===== src/rtl/ex_muldiv_pkg.sv =====
// Shared types and constants for the RV32M iterative multiply/divide sequencer.
package ex_muldiv_pkg;

  typedef enum logic [1:0] {
    IDLE,
    CALC,
    FIX,
    DONE
  } state_t;

  typedef enum logic [2:0] {
    OP_MUL    = 3'd0,
    OP_MULH   = 3'd1,
    OP_MULHSU = 3'd2,
    OP_MULHU  = 3'd3,
    OP_DIV    = 3'd4,
    OP_DIVU   = 3'd5,
    OP_REM    = 3'd6,
    OP_REMU   = 3'd7
  } md_op_t;

  // Special-case results for the 32-bit datapath.
  localparam logic [31:0] DIV0_QUOT = '1;
  localparam logic [31:0] OVF_QUOT  = 32'h8000_0000;

  function automatic logic op_is_div(md_op_t op);
    return op[2];
  endfunction

  function automatic logic op_a_signed(md_op_t op);
    return op inside {OP_MULH, OP_MULHSU, OP_DIV, OP_REM};
  endfunction

  function automatic logic op_b_signed(md_op_t op);
    return op inside {OP_MULH, OP_DIV, OP_REM};
  endfunction

endpackage


===== src/rtl/ex_muldiv_ctrl_if.sv =====
// Execute-stage handshake between the pipeline and the multiply/divide sequencer.
interface ex_muldiv_ctrl_if #(
  parameter int XLEN = 32
);
  logic            start;
  logic [2:0]      op;
  logic [XLEN-1:0] a;
  logic [XLEN-1:0] b;
  logic            flush;
  logic            ex_hold;
  logic            done;
  logic            busy;
  logic [XLEN-1:0] res;

  modport master (
    output start, op, a, b, flush,
    input  ex_hold, done, busy, res
  );

  modport slave (
    input  start, op, a, b, flush,
    output ex_hold, done, busy, res
  );
endinterface


===== src/rtl/muldiv_iter_dp.sv =====
// One-bit-per-cycle datapath: shift-add multiply or restoring divide on unsigned magnitudes.
module muldiv_iter_dp #(
  parameter int XLEN = 32
) (
  input  logic              clk_i,
  input  logic              rst_ni,
  input  logic              load_i,
  input  logic              step_i,
  input  logic              is_div_i,
  input  logic [XLEN-1:0]   mag_a_i,
  input  logic [XLEN-1:0]   mag_b_i,
  output logic [2*XLEN-1:0] prod_o,
  output logic [XLEN-1:0]   quot_o,
  output logic [XLEN-1:0]   rem_o
);

  // Multiply: acc holds {partial product, remaining multiplier bits}.
  // Divide: acc low half shifts the dividend out and the quotient in.
  logic [2*XLEN-1:0] acc_q, acc_d;
  logic [XLEN-1:0]   opb_q;
  logic [XLEN-1:0]   rem_q, rem_d;
  logic              div_q;
  logic [XLEN:0]     mul_sum;
  logic [XLEN:0]     div_shift;
  logic [XLEN:0]     div_diff;

  always_comb begin
    mul_sum   = {1'b0, acc_q[2*XLEN-1:XLEN]} + (acc_q[0] ? {1'b0, opb_q} : '0);
    div_shift = {rem_q, acc_q[XLEN-1]};
    div_diff  = div_shift - {1'b0, opb_q};
    acc_d     = acc_q;
    rem_d     = rem_q;
    if (div_q) begin
      // A borrow out of the top bit means the trial subtract failed: restore.
      if (div_diff[XLEN]) begin
        rem_d               = div_shift[XLEN-1:0];
        acc_d[XLEN-1:0]     = {acc_q[XLEN-2:0], 1'b0};
      end else begin
        rem_d               = div_diff[XLEN-1:0];
        acc_d[XLEN-1:0]     = {acc_q[XLEN-2:0], 1'b1};
      end
    end else begin
      acc_d = {mul_sum, acc_q[XLEN-1:1]};
    end
  end

  always_ff @(posedge clk_i or negedge rst_ni) begin
    if (!rst_ni) begin
      acc_q <= '0;
      opb_q <= '0;
      rem_q <= '0;
      div_q <= 1'b0;
    end else if (load_i) begin
      acc_q <= {{XLEN{1'b0}}, mag_a_i};
      opb_q <= mag_b_i;
      rem_q <= '0;
      div_q <= is_div_i;
    end else if (step_i) begin
      acc_q <= acc_d;
      rem_q <= rem_d;
    end
  end

  assign prod_o = acc_q;
  assign quot_o = acc_q[XLEN-1:0];
  assign rem_o  = rem_q;

endmodule


===== src/rtl/ex_muldiv_ctrl.sv =====
// Sequencer for the shared iterative RV32M unit: FSM, sign handling, special cases, hold/done.
module ex_muldiv_ctrl
  import ex_muldiv_pkg::*;
#(
  parameter int XLEN  = 32,
  parameter int CNT_W = 6
) (
  input  logic              clk_i,
  input  logic              rst_ni,
  ex_muldiv_ctrl_if.slave   md_io
);

  state_t            state_q;
  md_op_t            op_q;
  logic              neg_q;
  logic [CNT_W-1:0]  cnt_q;
  logic [XLEN-1:0]   res_q;
  logic              done_q;
  logic              busy_q;

  md_op_t            op_in;
  logic              accept;
  logic              neg_a, neg_b;
  logic [XLEN-1:0]   mag_a, mag_b;
  logic              div0, ovf;
  logic [XLEN-1:0]   special_res;
  logic [2*XLEN-1:0] prod, prod_fix;
  logic [XLEN-1:0]   quot, rem, quot_fix, rem_fix;
  logic [XLEN-1:0]   fix_res;

  assign op_in  = md_op_t'(md_io.op);
  assign accept = (state_q == IDLE) && md_io.start && !md_io.flush;
  assign neg_a  = op_a_signed(op_in) && md_io.a[XLEN-1];
  assign neg_b  = op_b_signed(op_in) && md_io.b[XLEN-1];
  assign mag_a  = neg_a ? -md_io.a : md_io.a;
  assign mag_b  = neg_b ? -md_io.b : md_io.b;
  assign div0   = op_is_div(op_in) && (md_io.b == '0);
  assign ovf    = ((op_in == OP_DIV) || (op_in == OP_REM)) &&
                  (md_io.a == {1'b1, {(XLEN-1){1'b0}}}) && (md_io.b == '1);

  // op[1] separates REM/REMU from DIV/DIVU among the divide codes.
  always_comb begin
    special_res = '0;
    if (div0) begin
      special_res = op_in[1] ? md_io.a : XLEN'(DIV0_QUOT);
    end else if (ovf) begin
      special_res = op_in[1] ? '0 : XLEN'(OVF_QUOT);
    end
  end

  muldiv_iter_dp #(
    .XLEN (XLEN)
  ) u_dp (
    .clk_i    (clk_i),
    .rst_ni   (rst_ni),
    .load_i   (accept),
    .step_i   (state_q == CALC),
    .is_div_i (op_is_div(op_in)),
    .mag_a_i  (mag_a),
    .mag_b_i  (mag_b),
    .prod_o   (prod),
    .quot_o   (quot),
    .rem_o    (rem)
  );

  assign prod_fix = neg_q ? -prod : prod;
  assign quot_fix = neg_q ? -quot : quot;
  assign rem_fix  = neg_q ? -rem  : rem;

  always_comb begin
    fix_res = '0;
    case (op_q)
      OP_MUL:                        fix_res = prod_fix[XLEN-1:0];
      OP_MULH, OP_MULHSU, OP_MULHU:  fix_res = prod_fix[2*XLEN-1:XLEN];
      OP_DIV, OP_DIVU:               fix_res = quot_fix;
      OP_REM, OP_REMU:               fix_res = rem_fix;
      default:                       fix_res = '0;
    endcase
  end

  always_ff @(posedge clk_i or negedge rst_ni) begin
    if (!rst_ni) begin
      state_q <= IDLE;
      op_q    <= OP_MUL;
      neg_q   <= 1'b0;
      cnt_q   <= '0;
      res_q   <= '0;
      done_q  <= 1'b0;
      busy_q  <= 1'b0;
    end else begin
      done_q <= 1'b0;
      case (state_q)
        IDLE: begin
          if (accept) begin
            op_q   <= op_in;
            // Remainder takes the dividend's sign; everything else the XOR.
            neg_q  <= op_in[2] && op_in[1] ? neg_a : (neg_a ^ neg_b);
            cnt_q  <= '0;
            busy_q <= 1'b1;
            if (div0 || ovf) begin
              res_q   <= special_res;
              done_q  <= 1'b1;
              state_q <= DONE;
            end else begin
              state_q <= CALC;
            end
          end
        end
        CALC: begin
          if (md_io.flush) begin
            busy_q  <= 1'b0;
            state_q <= IDLE;
          end else begin
            cnt_q <= cnt_q + 1'b1;
            if (cnt_q == CNT_W'(XLEN-1)) begin
              state_q <= FIX;
            end
          end
        end
        FIX: begin
          if (md_io.flush) begin
            busy_q  <= 1'b0;
            state_q <= IDLE;
          end else begin
            res_q   <= fix_res;
            done_q  <= 1'b1;
            state_q <= DONE;
          end
        end
        DONE: begin
          busy_q  <= 1'b0;
          state_q <= IDLE;
        end
        default: begin
          busy_q  <= 1'b0;
          state_q <= IDLE;
        end
      endcase
    end
  end

  assign md_io.ex_hold = accept || (state_q == CALC) || (state_q == FIX);
  assign md_io.done    = done_q;
  assign md_io.busy    = busy_q;
  assign md_io.res     = res_q;

endmodule


===== src/flat_wrapper.sv =====
// flat-port wrapper written by rule: the top's interface ports become plain ports
module ex_muldiv_ctrl_flat import ex_muldiv_pkg::*;
#(
  parameter int XLEN  = 32,
  parameter int CNT_W = 6
)
  (clk_i, rst_ni, md_io_start, md_io_op, md_io_a, md_io_b, md_io_flush, md_io_ex_hold, md_io_done, md_io_busy, md_io_res);
  ex_muldiv_ctrl_if #(.XLEN(XLEN)) md_io_i ();
  input  logic clk_i;
  input  logic rst_ni;
  input wire logic [$bits(md_io_i.start)-1:0] md_io_start;
  input wire logic [$bits(md_io_i.op)-1:0] md_io_op;
  input wire logic [$bits(md_io_i.a)-1:0] md_io_a;
  input wire logic [$bits(md_io_i.b)-1:0] md_io_b;
  input wire logic [$bits(md_io_i.flush)-1:0] md_io_flush;
  output wire logic [$bits(md_io_i.ex_hold)-1:0] md_io_ex_hold;
  output wire logic [$bits(md_io_i.done)-1:0] md_io_done;
  output wire logic [$bits(md_io_i.busy)-1:0] md_io_busy;
  output wire logic [$bits(md_io_i.res)-1:0] md_io_res;
  assign md_io_i.start = md_io_start;
  assign md_io_i.op = md_io_op;
  assign md_io_i.a = md_io_a;
  assign md_io_i.b = md_io_b;
  assign md_io_i.flush = md_io_flush;
  assign md_io_ex_hold = md_io_i.ex_hold;
  assign md_io_done = md_io_i.done;
  assign md_io_busy = md_io_i.busy;
  assign md_io_res = md_io_i.res;
  ex_muldiv_ctrl #(.XLEN(XLEN), .CNT_W(CNT_W)) u_core (.clk_i(clk_i), .rst_ni(rst_ni), .md_io(md_io_i));
endmodule

===== config.mk =====
export PLATFORM = ihp-sg13g2
export DESIGN_NAME = ex_muldiv_ctrl_flat
export DESIGN_NICKNAME = d
export VERILOG_FILES = /design/src/rtl/ex_muldiv_pkg.sv /design/src/rtl/ex_muldiv_ctrl_if.sv /design/src/rtl/muldiv_iter_dp.sv /design/src/rtl/ex_muldiv_ctrl.sv /design/src/flat_wrapper.sv
export SDC_FILE = /design/constraint.sdc
export NUM_CORES = 1
export LEC_CHECK = 0
export ABC_AREA = 1
export BUFFER_PORTS_ARGS = -buffer_cell sg13g2_buf_4
export CAP_MARGIN = 0
export CORE_MARGIN = 30
export CORE_UTILIZATION = 40
export DETAILED_ROUTE_END_ITERATION = 10
export PLACE_DENSITY = 0.55
export SETUP_SLACK_MARGIN = 0.3
export SLEW_MARGIN = 10
export SYNTH_ARGS = -nofsm -noshare
export SYNTH_HDL_FRONTEND = slang
export SYNTH_HIERARCHICAL = 1
export SYNTH_SLANG_ARGS = --single-unit

===== constraint.sdc =====
create_clock -name clk_i -period 2.91 [get_ports clk_i]
set_input_delay 0.7275 -clock clk_i [delete_from_list [all_inputs] [get_ports clk_i]]
set_output_delay 0.7275 -clock clk_i [all_outputs]
set_load 0.02 [all_outputs]

# After elaboration in Yosys (flattened, before gate mapping)

Index checks and enable logic that the tools add are counted.

Bitwise operators: 1
Multiplexer cells: 41
Reduce and logical (&&, ||, !) cells: 33
Add/subtract/negate cells: 8
Equality and inequality tests: 24

Operator list:

| cell                                                                    | count |
|---|---|
| 32-bit two-way mux                                                      | 18 |
| 64-bit two-way mux                                                      | 3 |
| 32-bit negator                                                          | 4 |
| 32-bit one-hot mux with 4 select lines                                  | 1 |
| 32-bit == test, second input constant                                   | 2 |
| 64-bit negator                                                          | 1 |
| 32-bit one-hot mux with 2 select lines                                  | 1 |
| 32-bit by 33-bit adder with 33-bit output                               | 1 |
| 33-bit by 32-bit subtractor with 33-bit output                          | 1 |
| 32-bit logical NOT                                                      | 1 |
| 3-bit == test, second input constant                                    | 6 |
| 6-bit two-way mux                                                       | 2 |
| 6-bit one-hot mux with 2 select lines                                   | 1 |
| 2-bit two-way mux                                                       | 5 |
| 2-bit AND reduction                                                     | 5 |
| 3-bit by 2-bit == test with 1-bit output, second input constant         | 3 |
| 1-bit logical AND                                                       | 8 |
| 2-bit one-hot mux with 4 select lines                                   | 1 |
| 2-bit nonzero test                                                      | 4 |
| 1-bit two-way mux                                                       | 7 |
| 6-bit by 1-bit adder with 6-bit output, second input constant           | 1 |
| 3-bit by 1-bit == test with 1-bit output, second input constant         | 2 |
| 6-bit by 5-bit == test with 1-bit output, second input constant         | 1 |
| 2-bit by 1-bit inequality test with 1-bit output, second input constant | 3 |
| 17 further kinds                                                        | 25 |

Logic and storage cells: 119
Bits in registers: 175
Input bits: 71
Output and inout port bits: 35

# Depth between registers and ports, before layout

Gate-level depths: netlist of run 1.

Word-level depth: 9
Gate-level depth with buffers: 39
Gate-level depth less buffers: 38

# By module

The synthesis of run 1 kept the hierarchy.

Modules (own cells, without submodules):

| module         | times used | area each (µm²) | sequential area each (µm²) | cells each |
|---|---|---|---|---|
| muldiv_iter_dp | 1          | 15537.6         | 6319.6                     | 1192 |
| ex_muldiv_ctrl | 1          | 13328.4         | 2253.5                     | 1322 |

# Worst setup path before layout of run 1

Ideal clock, no wire load.

Path kind: register to register
Start: reg u_core.u_dp.acc_q[0], in the netlist u_core/u_dp/prod_o[0]
End: reg u_core.u_dp.acc_q[63], in the netlist u_core/u_dp/prod_o[63]
Setup time: 117 ps
Cell stages (with the launch flop): 40
Slack: 182 ps
Arrival time: 2612 ps
Required time: 2793 ps
Path through: dfrbpq_1 -> buf_16 -> nand2_2 -> nor2_2 -> a21oi_2 -> nand2_2 -> nand3_1 -> nand2_2 -> nand3_1 -> nand2_2 -> nand2_2 -> nand2_2 -> nand3_1 -> nand2_2 -> nand3_1 -> nand2_2 -> nand3_1 -> nand2_2 -> (+4 left out) -> nand2_2 -> nand2_2 -> nand2_2 -> nand2_2 -> nand2_2 -> nand2_2 -> nand3_1 -> nand2_2 -> nand2_2 -> nand2_2 -> nand2_2 -> nand2_2 -> nand3_1 -> nand2_2 -> nand2_2 -> nand2_2 -> nand2_2 -> nand2_2

Longest elaborated chain between the ends: 5

Ends and longest elaborated chain:

| item                                      | line                 | text |
|---|---|---|
| start: declaration                        | muldiv_iter_dp.sv:19 | `logic [2*XLEN-1:0] acc_q, acc_d;` |
| start signal: assignment                  | muldiv_iter_dp.sv:54 | `acc_q <= {{XLEN{1'b0}}, mag_a_i};` |
| 32-bit two-way mux                        | muldiv_iter_dp.sv:28 | `mul_sum = {1'b0, acc_q[2*XLEN-1:XLEN]} + (acc_q[0] ? {1'b0, opb_q} : '0);` |
| 32-bit by 33-bit adder with 33-bit output | muldiv_iter_dp.sv:28 |  |
| 32-bit two-way mux                        | muldiv_iter_dp.sv:33 | `if (div_q) begin` |
| 64-bit two-way mux                        | muldiv_iter_dp.sv:58 | `end else if (step_i) begin` |
| 64-bit two-way mux                        | muldiv_iter_dp.sv:53 | `end else if (load_i) begin` |

No other way between the ends. The select of a mux whose other input is x is not followed.
A chain may end at the register's enable or synchronous reset.

# Worst setup path after layout of run 1

Start: reg u_core.u_dp.acc_q[0], in the netlist u_core/u_dp/prod_o[0]
End: reg u_core.u_dp.acc_q[34], in the netlist u_core/u_dp/prod_o[34]

Same word-level chain as after synthesis.

==> results of run 1 <==
-- cell usage after synthesis, drive strengths merged (12+ instances only) --
master  instances  area (µm²)
nand2b         60         544
nand3b         46         584
nor2b          22         203
nand3         176        1600
a22oi          79         857
nor2          226        1670
o21ai         269        2440
xnor2          88        1280
nor4           12         131
xor2           21         305
nor3           68         711
inv           313        1730
a21oi         262        2390
buf           150        1360
nand2         479        3670
dfrbpq        175        8570
nand4          32         348
-- per-stage QoR --
step | util, % | std cells | cell area [µm²]
floorplan | - | 2514 | 28900
global placement | 44.4 | 2833 | 32000
detailed placement | 44.4 | 2835 | 32000
CTS | 49.7 | 3147 | 35800
global route | 52.4 | 3294 | 37700
finish | 52.4 | 3294 | 37700
-- area by class of cell --
| cell class | instances | share of cell area, % |
|---|---|---|
| Clock inverter | 15 | 0.216 |
| Multi-Input combinational cell | 1876 | 46.6 |
| Inverter | 313 | 4.64 |
| Timing Repair Buffer | 866 | 21.8 |
| Sequential cell | 175 | 22.7 |
| Clock buffer | 49 | 3.99 |
-- registers in the layout (all words and copies together) (netlist names) --
name,flops
u_core/u_dp/prod_o,64
u_core/md_io.res,32
u_core/u_dp/opb_q,32
u_core/u_dp/rem_o,32
u_core/cnt_q,6
u_core/op_q,3
u_core/state_q,2
u_core/md_io.busy,1
u_core/md_io.done,1
u_core/neg_q,1
u_core/u_dp/div_q,1
-- kinds of logic after synthesis --
logic type	count (synthesis)
and+or+nand+nor	1139
AOI/OAI and AO/OA	622
buffers and inverters	463
DFF	175
xor gates and xnor gates	109
muxes	6
-- metal layers --
metal | wire length, µm | vias to the layer above | part of all wire, % | track usage, %
Metal5 | 10 | - | 0.012 | 0
Metal4 | 6510 | 8 | 7.7 | 0.824
Metal3 | 38500 | 895 | 46 | 16.2
Metal2 | 39500 | 8963 | 47 | 21.9
Metal1 | - | 9989 | - | -
-- worst min-delay path by stage --
| stage | start | endpoint | slack [ns] | cells past startpoint |
|---|---|---|---|---|
| after detailed placement | u_core/cnt_q[3] | u_core/cnt_q[3] | 0.28 | 2 |
| final | u_core/cnt_q[3] | u_core/cnt_q[3] | 0.28 | 2 |
| after global routing | u_core/md_io.res[8] | u_core/md_io.res[8] | 0.30 | 2 |
| after CTS | u_core/cnt_q[3] | u_core/cnt_q[3] | 0.29 | 2 |
| after floorplan | u_core/cnt_q[3] | u_core/cnt_q[3] | 0.26 | 2 |
| after global placement | u_core/cnt_q[3] | u_core/cnt_q[3] | 0.27 | 2 |
-- power by group --
| group | internal (W) | total, W | switching [W] |
|---|---|---|---|
| combinational | 0.00314 | 0.00793 | 0.00479 |
| sequential | 0.00444 | 0.00500 | 0.000558 |
| clock | 0.00165 | 0.00250 | 0.000851 |
-- critical path, delay by kind of cell, from the launching register on --
| kind | cells | cell delay [ns] |
|---|---|---|
| and+or+nand+nor | 1 | 0.18 |
| buffers and inverters | 37 | 2.72 |
| AOI/OAI and AO/OA | 3 | 0.34 |
| DFF | 1 | 0.24 |
-- repair_timing --
| action | in CTS | in global routing |
|---|---|---|
| pin swaps | 35 | 65 |
| hold buffers | 0 | 0 |
| setup endpoints to repair | 50 | 87 |
| setup buffers | 248 | 147 |
| gates resized for setup | 67 | 172 |
==> results_dict.tcl, run 1 <==
set metrics [dict create \
    status "finished with violations" \
    failed_checks "fanout limit, setup timing" \
    tightestPinTransition_ns 0.470 \
    diodes 0 \
    p_leak_nw 2350 \
    std_cell_rows 71 \
    multi_input_area_um2 17600 \
    cts_tree "done" \
    worst-r2r-setup-slack_ns -0.66 \
    ys_seq_area_share_pct 29.7 \
    grt_util_all_layers_pct 9.60 \
    yosys.area_share.xor_xnor_pct 5.48 \
    final_cell_mix "buf_1, nand2_1, inv_1, o21ai_1, a21oi_1" \
    drv_cap 0 \
    max_freq_mhz 280 \
    vias 19900 \
    ys.flop_type "dfrbpq_1" \
    critPathMostFrequentCell "buf_1" \
    setup_tns_ns -9.88 \
    fanout_violations 1 \
    drive_gt1_share_pct 14.5 \
    setup_violations 50 \
    worst-path-max-fanout 4 \
    worst_hold_path_type "reg -> reg" \
    fin_ws_ns -0.661 \
    grt_overflow 0 \
    cp.required_ns 3.18 \
    postSynthCellCount 2514 \
    period_minus_slack_ns 3.57 \
    dp_slack_ns -0.224 \
    finalMaxSlewViolations 0 \
    grt_pass1_wl_mm 122 \
    fin_skew_ns 0.0143 \
    startpoint "u_core/u_dp/prod_o[0]" \
    cts-root-buf "buf_8" \
    synthesis.nets 2585 \
    htree_levels 5 \
    fin_crit_sh_pct 123 \
    drt_iter0_markers 1251 \
    worstPathArrival_ns 3.84 \
    crit_slowest_cell "dfrbpq_2" \
    slew_headroom_pct 81.3 \
    antenna_found_initial 0 \
    synth_warnings 5 \
    vdd_ir_drop_max_v 0.0206 \
    endpoint_kind "register" \
    fillers 4337 \
    vias_per_cell 6.03 \
    cts.reportedPaths.clkPinSlew_ns 0.03 \
    route.detailed.wl_per_inst_um 25.7 \
    fin_nets 3352 \
    place_congestion 0.518 \
    startpoint_type "register" \
    syn_to_final_growth_pct 30.7 \
    cts_sinks 175 \
    clockBufferDepth 3 \
    synthMuxAreaShare_pct 0.377 \
    synth_cell_type_count 34 \
    dpl.hpwl_mm 62.5 \
    die_h_um 329 \
    rsz0062_at_grt "true" \
    clock_latency_ns 0.40 \
    hold_ws_ns 0.283 \
    seqCellArea_um2 8580 \
    ant_nets 0 \
    synth_seq_cells 175 \
    syn_avg_cell_area_um2 11.5 \
    cts_buffers 49 \
    rr_worst_depth 41 \
    grt_pass1_vias 18200 \
    yosys.area_share.simple_pct 33.4 \
    rr_startpoint "u_core/u_dp/prod_o[0]" \
    synth_area_um2 28900 \
    finalHoldViolCount 0 \
    drcViolationCount 0 \
    firstDrtPassIters 5 \
    p_per_area_nw_per_um2 409 \
    design.core.area_um2 72000 \
    synth-compound-area-share_pct 20.3 \
    grt_max_degree 17 \
    dieArea_um2 108000 \
    routed_wl_mm 84.5 \
    max_stage_delay_ns 0.24 \
    die_w_um 329 \
    power_w 0.0154 \
    ios 106 \
    initial_utilization_pct 40.1 \
    synth_comb_area_leader "simple AND/OR/NAND/NOR gates" \
    cp-endpoint "u_core/u_dp/prod_o[34]" \
    tap_cells 0 \
    mostFrequentLayoutCell "buf_1" \
    critical_path_class "reg -> reg" \
    place.port_buffers 105 \
    regToRegEndpoint "u_core/u_dp/prod_o[34]" \
]
No activity file was read; power rests on OpenSTA's default activity.
==> run 2, diff against run 1 <==
--- a/config.mk
+++ b/config.mk
@@ -11,7 +11,7 @@
 export CORE_MARGIN = 30
 export CORE_UTILIZATION = 40
 export DETAILED_ROUTE_END_ITERATION = 10
-export PLACE_DENSITY = 0.55
+export PLACE_DENSITY = 0.52
 export SETUP_SLACK_MARGIN = 0.3
 export SLEW_MARGIN = 10
 export SYNTH_ARGS = -nofsm -noshare
==> constraint.sdc (replaced) <==
create_clock -name clk_i -period 3.7 [get_ports clk_i]
set_input_delay 0.925 -clock clk_i [delete_from_list [all_inputs] [get_ports clk_i]]
set_output_delay 0.925 -clock clk_i [all_outputs]
set_load 0.02 [all_outputs]
==> results_dict.tcl, run 2 (same netlist as run 1, synthesis figures left out) <==
set metrics [dict create \
    htree_levels 5 \
    std_cell_rows 71 \
    fanout_violations 1 \
    cp.required_ns 3.95 \
    p_per_area_nw_per_um2 338 \
    startpoint "u_core/u_dp/prod_o[0]" \
    antenna_found_initial 0 \
    rr_worst_depth 35 \
    dpl.hpwl_mm 61.4 \
    initial_utilization_pct 40.1 \
    grt_overflow 0 \
    cp.depth 35 \
    cpLargestDelayFamily "simple AND/OR/NAND/NOR gates" \
    max_stage_delay_ns 0.20 \
    power_w 0.0111 \
    clockBufferDepth 3 \
    mostFrequentLayoutCell "nand2_1" \
    regToRegEndpoint "u_core/u_dp/prod_o[44]" \
    crit_slowest_cell "dfrbpq_2" \
    vias_per_cell 6.21 \
    diodes 0 \
    setup_tns_ns 0 \
    route.detailed.wl_per_inst_um 26.4 \
    drcViolationCount 0 \
    finalHoldViolCount 0 \
    rr_startpoint "u_core/u_dp/prod_o[0]" \
    fin_area_um2 32800 \
    period_minus_slack_ns 3.22 \
    ios 106 \
    cts_sinks 175 \
    largest_reg_flops 64 \
    hold_ws_ns 0.283 \
    drt_iter0_markers 969 \
    final_cell_mix "nand2_1, inv_1, o21ai_1, buf_1, a21oi_1" \
    grt_pass1_wl_mm 111 \
    tightestPinTransition_ns 0.708 \
    setup_violations 0 \
    cts_buffers 49 \
    fin_util_pct 45.5 \
    firstDrtPassIters 5 \
    p_leak_nw 2570 \
    status "finished with violations" \
    design.core.area_um2 72000 \
    cts.reportedPaths.clkPinSlew_ns 0.03 \
    slew_headroom_pct 71.8 \
    worst-r2r-setup-slack_ns 0.48 \
    fin_skew_ns 0.0105 \
    routed_wl_mm 74.2 \
    vdd_ir_drop_max_v 0.0109 \
    fin_nets 2873 \
    tap_cells 0 \
    dieArea_um2 108000 \
    die_w_um 329 \
    finalMaxSlewViolations 0 \
    worstHoldStart "u_core/cnt_q[3]" \
    syn_to_final_growth_pct 13.6 \
    place_congestion 0.507 \
    max_freq_mhz 311 \
    grt_max_degree 17 \
    critPathMostFrequentCell "buf_1" \
    worstPathArrival_ns 3.47 \
    vias 17500 \
    critical_path_class "reg -> reg" \
    endpoint_kind "register" \
    cp-endpoint "u_core/u_dp/prod_o[44]" \
    die_h_um 329 \
    cts-root-buf "buf_8" \
    place.port_buffers 105 \
    worst-path-max-fanout 8 \
    rsz0062_at_grt "false" \
    critPathBufInv 17 \
    grt_util_all_layers_pct 8.77 \
    drv_cap 0 \
    place_area_um2 30700 \
    startpoint_type "register" \
    grt_pass1_vias 16500 \
    clock_latency_ns 0.39 \
    ant_nets 0 \
    fin_crit_sh_pct 86.9 \
    worst_hold_path_type "reg -> reg" \
    cts_tree "done" \
    drive_gt1_share_pct 9.70 \
    failed_checks "fanout limit" \
]
[run 2: timing repair]
| item | 4_1_cts | 5_1_grt |
|---|---|---|
| setup buffers | 0 | 56 |
| setup endpoints to repair | 0 | 47 |
| resized for setup | 0 | 22 |
| hold buffers | 0 | 0 |
[run 2: worst min-delay path by stage]
stage | endpoint | slack [ns] | cells after the start
after global routing | u_core/md_io.res[5] | 0.30 | 2
after CTS | u_core/cnt_q[3] | 0.29 | 2
final | u_core/cnt_q[3] | 0.28 | 2
after floorplan | u_core/cnt_q[3] | 0.26 | 2
after global placement | u_core/cnt_q[3] | 0.27 | 2
after detailed placement | u_core/cnt_q[3] | 0.28 | 2
[run 2: layer usage]
layer / vias to the layer above / routed length, µm / track usage [%]
Metal1: 9043 / - / -
Metal2: 7931 / 35200 / 19.8
Metal3: 513 / 35500 / 15.3
Metal4: 4 / 3540 / 0.412
Metal5: - / 38 / 0
[run 2: power breakdown]
group	switching, W	internal, W	total (W)
registers	0.000459	0.00349	0.00395
logic	0.00331	0.00186	0.00517
clock network	0.000658	0.00130	0.00196
total	0.00443	0.00665	0.0111
[run 2: worst reg2reg max path: cells and delay by family (launching register included)]
| family | cells | stage delay (ns) |
|---|---|---|
| buffers and inverters | 17 | 1.19 |
| AOI/OAI and AO/OA | 4 | 0.31 |
| DFF | 1 | 0.20 |
| and+or+nand+nor | 14 | 1.38 |
[run 2: final cells by class]
| class | instances | area [µm²] |
|---|---|---|
| clock inverter | 15 | 81.6 |
| inverter | 313 | 1730 |
| multi-input combinational | 1876 | 17200 |
| fill | 4676 | 39200 |
| clock buffer | 49 | 1500 |
| sequential | 175 | 8580 |
| timing repair buffer | 387 | 3660 |
[run 2: through the flow]
stage                     worst slack [ns]  instances
after floorplan                      0.917       2514
after global placement               0.229       2695
after detailed placement             0.178       2695
after CTS                            0.375       2759
after global routing                 0.205       2815
final                                0.483       2815
